<file path="src/rtl/bicubic_row_ctrl.sv">
// Bicubic row controller: for each output pixel, fetches four edge-clamped
// source taps from ROM, hands them to the bicubic core with the fractional
// position, waits for the result and writes it to the output RAM.
module bicubic_row_ctrl #(
    parameter int IMG_W  = 100,
    parameter int ADDR_W = 14
) (
    input  logic              clk,
    input  logic              rst,
    input  logic              start,
    input  logic [ADDR_W-1:0] row_base,
    input  logic [ADDR_W-1:0] out_base,
    input  logic [8:0]        out_len,
    input  logic [15:0]       start_pos,
    input  logic [15:0]       step,
    output logic              busy,
    output logic              done,
    output logic              rom_rd,
    output logic [ADDR_W-1:0] rom_addr,
    input  logic [7:0]        rom_data,
    output logic              core_start,
    output logic [7:0]        core_frac,
    output logic [7:0]        core_p0,
    output logic [7:0]        core_p1,
    output logic [7:0]        core_p2,
    output logic [7:0]        core_p3,
    input  logic              core_done,
    input  logic [7:0]        core_result,
    output logic              wr_en,
    output logic [ADDR_W-1:0] wr_addr,
    output logic [7:0]        wr_data
);

    typedef enum logic [2:0] {
        S_IDLE,
        S_FETCH,
        S_CAPTURE,
        S_ISSUE,
        S_WAIT_CORE,
        S_WRITE,
        S_DONE
    } state_t;

    state_t            r_state;
    state_t            w_next;

    logic [ADDR_W-1:0] r_row_base;
    logic [ADDR_W-1:0] r_out_base;
    logic [8:0]        r_out_len;
    logic [15:0]       r_step;
    logic [15:0]       r_pos;
    logic [8:0]        r_j;
    logic [1:0]        r_n;
    logic [7:0]        r_tap0;
    logic [7:0]        r_tap1;
    logic [7:0]        r_tap2;
    logic [7:0]        r_tap3;
    logic [7:0]        r_result;

    logic [8:0]        w_j_next;
    logic [9:0]        w_k_raw;
    logic [9:0]        w_k;
    logic [ADDR_W-1:0] w_rom_addr;

    assign w_j_next = r_j + 9'd1;

    // Source index k = i - 1 + n, computed as (i + n) - 1 so the arithmetic
    // stays unsigned; raw value 0 is the only case where k would be negative.
    always_comb begin
        w_k_raw = {2'b00, r_pos[15:8]} + {8'b0, r_n};
        if (w_k_raw == 10'd0) begin
            w_k = '0;
        end else if (w_k_raw > 10'(IMG_W)) begin
            w_k = 10'(IMG_W - 1);
        end else begin
            w_k = w_k_raw - 10'd1;
        end
        w_rom_addr = r_row_base + ADDR_W'(w_k);
    end

    // State register
    always_ff @(posedge clk) begin
        if (rst) begin
            r_state <= S_IDLE;
        end else begin
            r_state <= w_next;
        end
    end

    // Next-state logic
    always_comb begin
        w_next = r_state;
        case (r_state)
            S_IDLE: begin
                if (start) begin
                    w_next = (out_len == 9'd0) ? S_DONE : S_FETCH;
                end
            end
            S_FETCH:     if (r_n == 2'd3) w_next = S_CAPTURE;
            S_CAPTURE:   w_next = S_ISSUE;
            S_ISSUE:     w_next = S_WAIT_CORE;
            S_WAIT_CORE: if (core_done) w_next = S_WRITE;
            S_WRITE:     w_next = (w_j_next == r_out_len) ? S_DONE : S_FETCH;
            S_DONE:      w_next = S_IDLE;
            default:     w_next = S_IDLE;
        endcase
    end

    // Job parameters, position/index counters, tap and result capture
    always_ff @(posedge clk) begin
        if (rst) begin
            r_row_base <= '0;
            r_out_base <= '0;
            r_out_len  <= '0;
            r_step     <= '0;
            r_pos      <= '0;
            r_j        <= '0;
            r_n        <= '0;
            r_tap0     <= '0;
            r_tap1     <= '0;
            r_tap2     <= '0;
            r_tap3     <= '0;
            r_result   <= '0;
        end else begin
            case (r_state)
                S_IDLE: begin
                    if (start) begin
                        r_row_base <= row_base;
                        r_out_base <= out_base;
                        r_out_len  <= out_len;
                        r_step     <= step;
                        r_pos      <= start_pos;
                        r_j        <= '0;
                        r_n        <= '0;
                    end
                end
                S_FETCH: begin
                    // Data for read n-1 arrives while read n is issued
                    case (r_n)
                        2'd1:    r_tap0 <= rom_data;
                        2'd2:    r_tap1 <= rom_data;
                        2'd3:    r_tap2 <= rom_data;
                        default: ;
                    endcase
                    r_n <= r_n + 2'd1;
                end
                S_CAPTURE: r_tap3 <= rom_data;
                S_WAIT_CORE: begin
                    if (core_done) begin
                        r_result <= core_result;
                    end
                end
                S_WRITE: begin
                    r_pos <= r_pos + r_step;
                    r_j   <= w_j_next;
                    r_n   <= '0;
                end
                default: ;
            endcase
        end
    end

    // Output decode; strobes and addresses are gated by state
    always_comb begin
        busy       = (r_state != S_IDLE);
        done       = 1'b0;
        rom_rd     = 1'b0;
        rom_addr   = '0;
        core_start = 1'b0;
        wr_en      = 1'b0;
        wr_addr    = '0;
        wr_data    = '0;
        core_frac  = r_pos[7:0];
        core_p0    = r_tap0;
        core_p1    = r_tap1;
        core_p2    = r_tap2;
        core_p3    = r_tap3;
        case (r_state)
            S_FETCH: begin
                rom_rd   = 1'b1;
                rom_addr = w_rom_addr;
            end
            S_ISSUE: core_start = 1'b1;
            S_WRITE: begin
                wr_en   = 1'b1;
                wr_addr = r_out_base + ADDR_W'(r_j);
                wr_data = r_result;
            end
            S_DONE:  done = 1'b1;
            default: ;
        endcase
    end

endmodule

</file>
<file path="config.mk">
export PLATFORM = asap7
export DESIGN_NAME = bicubic_row_ctrl
export DESIGN_NICKNAME = d
export VERILOG_FILES = /design/src/rtl/bicubic_row_ctrl.sv
export SDC_FILE = /design/constraint.sdc
export NUM_CORES = 1
export LEC_CHECK = 0
export ABC_CLOCK_PERIOD_IN_PS = 1770
export BUFFER_PORTS_ARGS = -buffer_cell BUFx2_ASAP7_75t_R
export CAP_MARGIN = 30
export CORE_MARGIN = 2.5
export CORE_UTILIZATION = 61
export CORNER = TC
export DETAILED_ROUTE_END_ITERATION = 8
export PLACE_DENSITY = 0.88
export SLEW_MARGIN = 10
export SYNTH_ARGS = -nofsm -noshare
export SYNTH_HDL_FRONTEND = slang
export SYNTH_SLANG_ARGS = --single-unit
</file>
<file path="constraint.sdc">
# times in ps, capacitances in fF
create_clock -name clk -period 1770 [get_ports clk]
set_input_delay 265.5 -clock clk [delete_from_list [all_inputs] [get_ports clk]]
set_output_delay 265.5 -clock clk [all_outputs]
set_load 3 [all_outputs]
</file>
=== Word-level counts from Yosys, hierarchy flattened ===
Cells that the tools add are included.

* Input port bits: 89
* Word-level logic and storage cells: 69
* Flip-flop bits (word level): 123
* Output and inout bits: 81

* Add/subtract/negate cells: 7
* Order comparisons: 1
* Equality and inequality tests: 13
* Mux-type cells: 21
* Reductions and logical operators: 14

{| class="wikitable"
|+ Operator list
! cell !! number
|-
| 16-bit one-hot mux with 2 select lines || 1
|-
| 14-bit 2-to-1 mux || 2
|-
| 10-bit 2-to-1 mux || 2
|-
| 3-bit one-hot mux with 6 select lines || 1
|-
| 9-bit one-hot mux with 2 select lines || 1
|-
| 16-bit adder || 1
|-
| 16-bit 2-to-1 mux || 1
|-
| 3-bit 2-to-1 mux || 5
|-
| 14-bit by 10-bit adder with 14-bit output || 1
|-
| 14-bit by 9-bit adder with 14-bit output || 1
|-
| 2-bit AND reduction || 7
|-
| 10-bit zero test || 1
|-
| 9-bit by 1-bit subtractor with 10-bit output, second input constant || 1
|-
| 8-bit by 2-bit adder with 9-bit output || 1
|-
| 9-bit by 1-bit adder with 9-bit output, second input constant || 1
|-
| 3-bit == test, second input constant || 3
|-
| 9-bit == test || 1
|-
| 9-bit by 7-bit greater-than comparator with 1-bit output, second input constant || 1
|-
| 9-bit zero test || 1
|-
| 9-bit 2-to-1 mux || 1
|-
| 8-bit 2-to-1 mux || 1
|-
| 3-bit by 2-bit == test with 1-bit output, second input constant || 2
|-
| 2-bit != test, second input constant || 3
|-
| 2-bit one-hot mux with 3 select lines || 1
|-
| 10 further kinds || 15
|}

=== Logic depth before layout (Yosys ltp) ===
Gate-level depths: netlist (run 1).

* Depth in word-level cells: 6
* Depth in mapped cells: 18
* Mapped depth without buffers: 18

=== Worst setup path before layout (run 1) ===
OpenSTA, ideal clock, no wires.

* Path kind: register to output
* Start: register r_n[0]
* End: output rom_addr[13]
* Setup slack: 958.2 ps
* Stages on the path, launching flop included: 13
* Required time: 1504.5 ps
* Buffers on the path: 1
* Arrival: 546.3 ps
* Path through: DFFHQNx1 BUFx6f OR2x2 FAx1 INVx1 AND2x2 AND5x1 OR4x1 AO31x2 OR2x2 OR3x1 OA211x2 AO21x2

* Cells in the longest elaborated chain, start to end: 6

{| class="wikitable"
|+ Ends and longest elaborated chain
! element !! line !! source
|-
| start, declared || 53 || <nowiki>logic [1:0] r_n;</nowiki>
|-
| start signal, assigned || 145 || <nowiki>r_n <= r_n + 2'd1;</nowiki>
|-
| 8-bit by 2-bit adder with 9-bit output * || 70 || <nowiki>w_k_raw = {2'b00, r_pos[15:8]} + {8'b0, r_n};</nowiki>
|-
| 9-bit by 1-bit subtractor with 10-bit output or 9-bit by 7-bit greater-than comparator with 1-bit output (tied branches) || 76, 73 ||
|-
| 10-bit 2-to-1 mux || 73 || <nowiki>end else if (w_k_raw > 10'(IMG_W)) begin</nowiki>
|-
| 10-bit 2-to-1 mux * || 71 || <nowiki>if (w_k_raw == 10'd0) begin</nowiki>
|-
| 14-bit by 10-bit adder with 14-bit output * || 78 || <nowiki>w_rom_addr = r_row_base + ADDR_W'(w_k);</nowiki>
|-
| 14-bit 2-to-1 mux * || 178 || <nowiki>case (r_state)</nowiki>
|-
| end, declared || 19 || <nowiki>output logic [ADDR_W-1:0] rom_addr,</nowiki>
|}

Mark *: on every way between the ends. The rest lies on a longest branch, timed or not.

=== Worst setup path in the final report (run 1) ===
* Start: register r_pos[8]
* End: output rom_addr[13]

* Cells in the longest elaborated chain, start to end: 6

{| class="wikitable"
|+ Ends and longest elaborated chain
! element !! line !! source
|-
| start, declared || 51 || <nowiki>logic [15:0] r_pos;</nowiki>
|-
| start signal, assigned || 132 || <nowiki>r_pos <= start_pos;</nowiki>
|-
| start signal, assigned || 154 || <nowiki>r_pos <= r_pos + r_step;</nowiki>
|-
| 8-bit by 2-bit adder with 9-bit output * || 70 ||
|-
| 9-bit by 1-bit subtractor with 10-bit output or 9-bit by 7-bit greater-than comparator with 1-bit output (tied branches) || 76, 73 ||
|-
| 10-bit 2-to-1 mux || 73 ||
|-
| 10-bit 2-to-1 mux * || 71 ||
|-
| 14-bit by 10-bit adder with 14-bit output * || 78 ||
|-
| 14-bit 2-to-1 mux * || 178 ||
|}

Marks and branches as above.

==> impl_metrics.json, run 1 <==
{
  "synth_sequential_area_ratio_pct": 32.33,
  "root_buffer": "BUFx4",
  "fin_cells": 1113,
  "tritoncts": "done",
  "numPortBuffers": 169,
  "final_area_um2": 127.5,
  "p_leak_nw": 118.3,
  "path_class": "flop to primary output",
  "nets": 1101,
  "hold_class": "flop to flop",
  "dp_hpwl_mm": 1.909,
  "first_global_vias": 7523,
  "rsz0062_at_grt": "false",
  "clk_pin_slew_ps": 15,
  "min_from": "r_step[1]",
  "outcome": "completed",
  "final_common_cell": "BUFx2",
  "synth.avg_cell_area_um2": 0.1264,
  "worstSetupEndpointType": "primary output",
  "worst_pin_slew_ps": 176.8,
  "syn_to_final_growth_pct": 14.89,
  "cts_setup_buffers": 0,
  "r2r-start": "r_pos[0]",
  "cts-buffers-inserted": 17,
  "first_pass_iters": 4,
  "routed_wirelength_mm": 2.515,
  "grt-ovfl-total": 0,
  "dieWidth_um": 18.49,
  "worst-path-max-fanout": 10,
  "dr_wl_m3_mm": 1.135,
  "viasPerCell": 7.551,
  "cts_resized": 0,
  "wl_m4_um": 351,
  "max-slew-margin-rel_pct": 44.75,
  "clock_path_buffers": 2,
  "min_period_ps": 1016,
  "die_h_um": 18.49,
  "netlist_area_um2": 110.9,
  "track_usage_pct": 8.689,
  "dp_cells": 1081,
  "start_kind": "flop",
  "dieArea_um2": 341.7,
  "initial_utilization_pct": 62.36,
  "placed_area_um2": 121.3,
  "pre_cts_ws_ps": 849.7,
  "clock.fmax_mhz": 984.2,
  "ys_seq_elements": 123,
  "vias": 8404,
  "gp_congestion": 0.5491,
  "n_fill_cell": 913,
  "finalCritPeriodShare_pct": 57.40,
  "hold_buffers": 0,
  "drc_errors": 0,
  "hold_viol": 0,
  "arrival_ps": 751,
  "std_cell_rows": 49,
  "drt-m2-wl_um": 905,
  "grt_first_pass_wirelength_mm": 3.870,
  "antennaDiodeCount": 0,
  "synth_cells": 878,
  "layout-drive-gt1-share_pct": 48.67,
  "syn_nets": 977,
  "clock_latency_ps": 83,
  "cts_htree_levels": 4,
  "tns_ps": 0,
  "core-area_um2": 177.9,
  "cts.sinks": 123,
  "cap_violations": 0,
  "final_cell_mix": "BUFx2 (170), DFFHQNx1 (123), OA211x2 (107)",
  "drv_slew": 0,
  "drtIter0Drc": 236,
  "setup_viol": 0,
  "antenna_left": 0,
  "final.setup.worst_slack_ps": 754.0,
  "critical_path_required_ps": 1505,
  "power_density_nw_per_um2": 2943,
  "ir_drop_uv": 981.3,
  "clock_skew_ps": 5.322,
  "detail_route.wl_per_cell_um": 2.260,
  "worstSetupStartpoint": "r_pos[8]",
  "yosysUniqueCellTypes": 43,
  "pin_count": 170,
  "power_uw": 375.2,
  "synth.yosys.warnings": 1,
  "grt_max_degree": 85
}
-- area by class of cell --
class / instances / area (um2) / area share (%)
tap: 98 / 2.858 / 2.242
multi-input combinational: 600 / 66.08 / 51.84
clock inverter: 8 / 0.9769 / 0.7664
inverter: 86 / 3.791 / 2.974
clock buffer: 24 / 5.132 / 4.027
timing repair buffer: 174 / 12.76 / 10.01
sequential: 123 / 35.87 / 28.14
-- power by group --
part           switching (mW)  total, mW  internal [mW]
Combinational          0.0733      0.152         0.0788
Sequential             0.0177      0.122          0.105
Clock                  0.0374      0.101         0.0631
-- critical path: stages (launching register included) --
cell      delay (ps)
DFFHQNx1          83
OR2x2             40
FAx1             158
INVx1             66
AND3x1            37
AND5x1            50
OA21x2            39
AOI211x1          27
OR4x1             47
AO22x2            36
OA211x2           33
AO21x2            25
BUFx2             23
-- cells by family after synthesis --
group | count (synthesis) | synth area share, %
AND/OR/NAND/NOR | 283 | 23.04
AO/OA/AOI/OAI | 234 | 24.68
buffers and inverters | 155 | 8.109
flip-flops | 123 | 32.33
XOR/XNOR | 51 | 7.399
adder cells (fa/ha/maj) | 32 | 4.442
-- per-stage QoR --
step | util, % | hold WS [ps]
after floorplan | - | 80.52
after global placement | 68.22 | 82.09
after detailed placement | 68.22 | 82.02
after CTS | 71.65 | 82.60
after global routing | 71.65 | 84.06
final | 71.65 | 82.35
-- per-layer routing --
metal	up-vias	track usage (%)	part of all wire (%)
M6	0	0	0
M4	100	5.050	14
M1	3265	-	-
M5	0	3.044	4.9
M7	-	0	0
M3	584	16.22	45
M2	4455	18.35	36
-- cells in the mapped netlist, drive strengths merged --
library cell,n,area share [%]
DFFHQN,123,32
OA211,107,11
NAND2,104,8.2
INV,86,3.4
BUF,69,4.7
OA21,41,3.8
NOR2,33,2.6
OR3,33,2.6
XNOR2,33,4.8
AND2,30,2.4
AO21,29,2.3
AND3,28,2.2
OR2,23,1.8
MAJ,22,2.6
XOR2,18,2.6
OR4,13,1.2
AO32,12,1.3
AOI21,12,1.3
FA,10,1.8
AND4,9,0.83
OAI21,7,0.74
AO221,5,0.67
OA22,5,0.66
OR5,4,0.42
AND5,3,0.32
AO22,3,0.37
AO31,3,0.63
AOI211,3,0.47
AOI221,3,0.55
AO211,2,0.42
NOR3,2,0.29
NAND3,1,0.14
OA31,1,0.20
OAI22,1,0.13
-- sequential cells by signal, summed over array words and instances (netlist names) --
name and cells:
r_out_base 14, r_out_len 9, r_pos 16, core_p3 8, r_j 9, r_n 2, core_p0 8, r_state 3
r_row_base 14, r_step 16, core_p1 8, core_p2 8, r_result 8
-- worst paths after layout --
kind	slack, ps	endpoint	cells past startpoint
min	82	r_step[1]	2
min reg2reg	82	r_step[1]	2
max	754	rom_addr[13]	12
max reg2reg	1214	r_pos[12]	18
(Power assumes the default switching activity.)
==> run 2, diff against run 1 <==
--- a/config.mk
+++ b/config.mk
@@ -5,14 +5,14 @@
 export SDC_FILE = /design/constraint.sdc
 export NUM_CORES = 1
 export LEC_CHECK = 0
-export ABC_CLOCK_PERIOD_IN_PS = 1770
+export ABC_CLOCK_PERIOD_IN_PS = 855
 export BUFFER_PORTS_ARGS = -buffer_cell BUFx2_ASAP7_75t_R
 export CAP_MARGIN = 30
 export CORE_MARGIN = 2.5
-export CORE_UTILIZATION = 61
+export CORE_UTILIZATION = 51
 export CORNER = TC
 export DETAILED_ROUTE_END_ITERATION = 8
-export PLACE_DENSITY = 0.88
+export PLACE_DENSITY = 0.79
 export SLEW_MARGIN = 10
 export SYNTH_ARGS = -nofsm -noshare
 export SYNTH_HDL_FRONTEND = slang
==> constraint.sdc (replaced) <==
# times in ps, capacitances in fF
create_clock -name clk -period 855 [get_ports clk]
set_input_delay 128.25 -clock clk [delete_from_list [all_inputs] [get_ports clk]]
set_output_delay 128.25 -clock clk [all_outputs]
set_load 3 [all_outputs]
==> impl_metrics.json, run 2 (synthesis gave the netlist of run 1 again) <==
{
  "antennaDiodeCount": 0,
  "tritoncts": "done",
  "std_cell_rows": 53,
  "die_h_um": 19.75,
  "pin_count": 170,
  "p_sw_share_pct": 35.70,
  "final_common_cell": "BUFx2",
  "wl_m4_um": 353,
  "drv_slew": 0,
  "grt_max_degree": 80,
  "grt_util_m3_pct": 14.82,
  "max-slew-margin-rel_pct": 22.31,
  "clock_latency_ps": 85,
  "p_leak_nw": 117.4,
  "layout-drive-gt1-share_pct": 48.67,
  "clk_pin_slew_ps": 17,
  "hold_viol": 0,
  "clock_path_buffers": 2,
  "routed_wirelength_mm": 2.565,
  "hold_depth": 2,
  "dieWidth_um": 19.75,
  "drtIter0Drc": 198,
  "outcome": "completed",
  "arrival_ps": 700,
  "clkPwrFrac_pct": 25.1,
  "final_cell_mix": "BUFx2 (170), DFFHQNx1 (123), OA211x2 (107)",
  "critical_path_required_ps": 727,
  "dr_wl_m3_mm": 1.164,
  "intPower_uw": 487.9,
  "cts.sinks": 123,
  "drt-m2-wl_um": 941,
  "p_switching_uw": 270.9,
  "worst-path-max-fanout": 10,
  "setup_viol": 0,
  "post-route-util_pct": 60.79,
  "path_class": "flop to primary output",
  "finalCritPeriodShare_pct": 96.82,
  "ir_drop_uv": 1769,
  "min_period_ps": 827.8,
  "vias": 8313,
  "root_buffer": "BUFx4",
  "gp_congestion": 0.5550,
  "dp_hpwl_mm": 1.931,
  "worst_pin_slew_ps": 248.6,
  "clock_skew_ps": 6.479,
  "reg.largest.list": "r_pos: 16 flops, r_step: 16 flops",
  "core-area_um2": 210.2,
  "busiest_layer": "M2",
  "power_density_nw_per_um2": 5939,
  "cap_violations": 0,
  "nets": 1101,
  "hold_buffers": 0,
  "gr-usage-m2_pct": 16.29,
  "hold_class": "primary input to flop",
  "cts-buffers-inserted": 17,
  "detail_route.wl_per_cell_um": 2.288,
  "cts_htree_levels": 4,
  "first_pass_iters": 4,
  "first_global_vias": 7533,
  "rsz0062_at_grt": "false",
  "clock.fmax_mhz": 1208,
  "syn_to_final_growth_pct": 15.18,
  "power_uw": 758.9,
  "p_comb_share_pct": 41.6,
  "m4_usage_pct": 4.671,
  "numPortBuffers": 169,
  "track_usage_pct": 7.786,
  "worstSetupEndpointType": "primary output",
  "viasPerCell": 7.416,
  "drc_errors": 0,
  "initial_utilization_pct": 52.78,
  "antenna_left": 0,
  "seq_power_share_pct": 33.3,
  "tns_ps": 0,
  "start_kind": "flop",
  "hold_ws_ps": 74.40,
  "dieArea_um2": 390.0,
  "grt_first_pass_wirelength_mm": 3.933,
  "rr_worst_depth": 17,
  "grt-ovfl-total": 0
}
[run 2: changes by cell type in the layout (fill, tap and decap cells not counted)]
cell          delta
INVx5            +2
CKINVDCx6p67     +1
INVx6            -1
BUFx10           -3
BUFx6f           +1
BUFx24           -1
CKINVDCx5p33     +2
BUFx3            -1
[run 2: area by class of cell]
cell class	instances	area, um2
multi-input cells	600	66.08
repair buffers	174	12.82
clock buffers	20	4.082
inverters	86	3.791
fillers	1113	82.41
flip-flops and latches	123	35.87
well taps	106	3.091
clock inverters	12	2.056
[run 2: metal layers]
metal  part of all wire, %  vias to the layer above
M1                       -                     3265
M6                       0                        0
M2                      37                     4426
M4                      14                      106
M5                     4.1                        0
M3                      45                      516
M7                       0                        -
[run 2: worst paths after layout]
kind / startpoint / endpoint / slack (ps)
worst max-delay path: r_pos[8] / rom_addr[13] / 27
worst min-delay path: out_base[2] / r_out_base[2] / 74
worst max register to register: r_pos[0] / r_pos[14] / 293
worst min register to register: r_out_base[8] / r_out_base[8] / 82
[run 2: power by group through the flow]
stage          clock [mW]  sequential, mW  combinational [mW]
3_3_place_gp            0           0.258               0.312
3_5_place_dp            0           0.258               0.315
4_1_cts             0.192           0.253               0.316
5_1_grt             0.198           0.255               0.330
6_report            0.191           0.253               0.315
2_1_floorplan           0           0.247               0.285
[run 2: critical path, stage by stage (launching register included)]
cell and delay (ps):
DFFHQNx1 83, OR2x2 40, FAx1 126, BUFx3 37
OR3x1 30, OR5x1 54, AO211x2 36, OA21x2 31
OR4x1 51, AO22x2 42, OA211x2 34, AO21x2 25
BUFx2 23
[run 2: repair_timing]
action,4_1_cts,5_1_grt
resized for setup,0,0
setup endpoints to repair,9,0
setup buffers,1,0
[run 2: per-stage QoR]
step / area [um2] / cells / setup WS [ps]
after detailed placement: 121.6 / 1088 / 71.61
after CTS: 127.8 / 1121 / 26.98
after global routing: 127.8 / 1121 / 2.139
after floorplan: 110.9 / 878 / 180.4
after global placement: 121.6 / 1088 / 84.92
final: 127.8 / 1121 / 27.16
==> run 3, diff against run 2 <==
--- a/config.mk
+++ b/config.mk
@@ -5,14 +5,14 @@
 export SDC_FILE = /design/constraint.sdc
 export NUM_CORES = 1
 export LEC_CHECK = 0
-export ABC_CLOCK_PERIOD_IN_PS = 855
+export ABC_CLOCK_PERIOD_IN_PS = 962
 export BUFFER_PORTS_ARGS = -buffer_cell BUFx2_ASAP7_75t_R
 export CAP_MARGIN = 30
 export CORE_MARGIN = 2.5
-export CORE_UTILIZATION = 51
+export CORE_UTILIZATION = 61
 export CORNER = TC
 export DETAILED_ROUTE_END_ITERATION = 8
-export PLACE_DENSITY = 0.79
+export PLACE_DENSITY = 0.88
 export SLEW_MARGIN = 10
 export SYNTH_ARGS = -nofsm -noshare
 export SYNTH_HDL_FRONTEND = slang
==> constraint.sdc (replaced) <==
# times in ps, capacitances in fF
create_clock -name clk -period 962 [get_ports clk]
set_input_delay 144.3 -clock clk [delete_from_list [all_inputs] [get_ports clk]]
set_output_delay 144.3 -clock clk [all_outputs]
set_load 3 [all_outputs]
==> impl_metrics.json, run 3 (synthesis gave the netlist of run 1 again) <==
{
  "dieWidth_um": 18.49,
  "cts-buffers-inserted": 17,
  "numPortBuffers": 169,
  "max-slew-margin-rel_pct": 31.28,
  "finalCritPeriodShare_pct": 92.61,
  "intPower_uw": 439.0,
  "die_h_um": 18.49,
  "tns_ps": 0,
  "drt-m2-wl_um": 890,
  "drv_slew": 0,
  "hold_viol": 0,
  "final_cell_mix": "BUFx2 (171), DFFHQNx1 (123), OA211x2 (107)",
  "routed_wirelength_mm": 2.562,
  "cp_num_buf_inv": 2,
  "first_global_vias": 7685,
  "clock.fmax_mhz": 1122,
  "clock_latency_ps": 84,
  "critical_path_required_ps": 818,
  "initial_utilization_pct": 62.36,
  "path_delay_family": "simple AND/OR/NAND/NOR gates",
  "clock_path_buffers": 2,
  "slowest_stage": "FAx1",
  "setup_viol": 0,
  "n_fill_cell": 921,
  "drc_errors": 0,
  "clkPwrFrac_pct": 24.9,
  "rr_worst_depth": 18,
  "r2r-start": "r_pos[0]",
  "dp_hpwl_mm": 1.924,
  "hold_depth": 2,
  "syn_to_final_growth_pct": 14.06,
  "grt_max_degree": 89,
  "std_cell_rows": 49,
  "path_class": "flop to primary output",
  "first_pass_iters": 4,
  "hold_class": "flop to flop",
  "antenna_left": 0,
  "track_usage_pct": 8.833,
  "grt-ovfl-total": 0,
  "tritoncts": "done",
  "pre_cts_ws_ps": 167.5,
  "ir_drop_uv": 1606,
  "hold_buffers": 0,
  "cts_resized": 0,
  "nets": 1100,
  "cp.depth": 12,
  "worst_pin_slew_ps": 219.9,
  "worstSetupEndpointType": "primary output",
  "seq_power_share_pct": 33.4,
  "root_buffer": "BUFx4",
  "p_sw_share_pct": 34.84,
  "clk_pin_slew_ps": 15,
  "r2r-end": "r_pos[12]",
  "cap_violations": 0,
  "core-area_um2": 177.9,
  "detail_route.wl_per_cell_um": 2.306,
  "outcome": "completed",
  "hold_ws_ps": 82.96,
  "worst-path-max-fanout": 10,
  "p_switching_uw": 234.7,
  "final_common_cell": "BUFx2",
  "cts_htree_levels": 4,
  "drtIter0Drc": 214,
  "seq_area_um2": 35.87,
  "arrival_ps": 747,
  "viasPerCell": 7.551,
  "cts_setup_buffers": 0,
  "dieArea_um2": 341.7,
  "hold_end": "core_p3[0]",
  "start_kind": "flop",
  "worst-r2r-setup-slack_ps": 404,
  "p_leak_nw": 117.1,
  "wl_m4_um": 369,
  "final.setup.worst_slack_ps": 71.06,
  "rsz0062_at_grt": "false",
  "antennaDiodeCount": 0,
  "gp_congestion": 0.5511,
  "critPathMaxStageDelay_ps": 160,
  "cts.sinks": 123,
  "dr_wl_m3_mm": 1.183,
  "grt_first_pass_wirelength_mm": 3.923,
  "power_density_nw_per_um2": 5325,
  "min_period_ps": 890.9,
  "multi_input_area_um2": 66.08,
  "layout-drive-gt1-share_pct": 48.57,
  "pin_count": 170,
  "min_from": "core_p3[0]",
  "vias": 8389,
  "p_comb_share_pct": 41.7,
  "crit_chain": "OR2x2 -> FAx1 -> INVx1 -> AND2x2 -> AND5x1 -> OA21x2 -> AO211x2 -> OR4x1 -> AO221x1 -> AO21x1 -> AOI221x1 -> BUFx2",
  "reg.largest.list": "r_pos: 16 flops, r_step: 16 flops",
  "clock_skew_ps": 5.254
}
==> run 3: how the worst max path moves through the flow <==
stage | slack, ps | endpoint | start
floorplan | 271 | rom_addr[13] | r_n[0]
global placement | 175 | rom_addr[13] | r_pos[8]
detailed placement | 167 | rom_addr[10] | r_pos[8]
CTS | 75 | rom_addr[10] | r_pos[8]
global route | 46 | rom_addr[10] | r_pos[8]
finish | 71 | rom_addr[10] | r_pos[8]
==> run 3: routing by layer <==
| layer | GRT usage (%) | share of wire [%] | vias to the layer above |
|---|---|---|---|
| M5 | 2.728 | 4.5 | 2 |
| M6 | 0 | 0.12 | 0 |
| M4 | 5.506 | 14 | 115 |
| M3 | 17.16 | 46 | 585 |
| M2 | 17.87 | 35 | 4425 |
| M1 | - | - | 3262 |
| M7 | 0 | 0 | - |
==> run 3: layout make-up <==
type / count / share of cell area, %
well taps: 98 / 2.258
repair buffers: 173 / 10.06
clock buffers: 24 / 3.629
flip-flops and latches: 123 / 28.34
inverters: 86 / 2.996
multi-input cells: 600 / 52.22
clock inverters: 7 / 0.4954
==> run 3: worst min-delay path, cell delays in order, from the launching register on <==
cell and delay, ps:
DFFHQNx1 53, NAND2x1 10, OA211x2 32
==> run 3: power by group through the flow <==
stage          Combinational [mW]  Clock (mW)  Sequential [mW]
5_1_grt                     0.292       0.173            0.227
3_5_place_dp                0.279           0            0.230
6_report                    0.281       0.168            0.225
2_1_floorplan               0.253           0            0.220
4_1_cts                     0.280       0.168            0.225
3_3_place_gp                0.276           0            0.229
==> run 3: stage by stage <==
step	cells	instance area (um2)	util, %	power, mW
after floorplan	878	110.9	-	0.4728
after global placement	1080	121.3	68.20	0.5052
after detailed placement	1080	121.3	68.20	0.5089
after CTS	1111	126.5	71.13	0.6734
after global routing	1111	126.5	71.13	0.6931
final	1111	126.5	71.13	0.6738
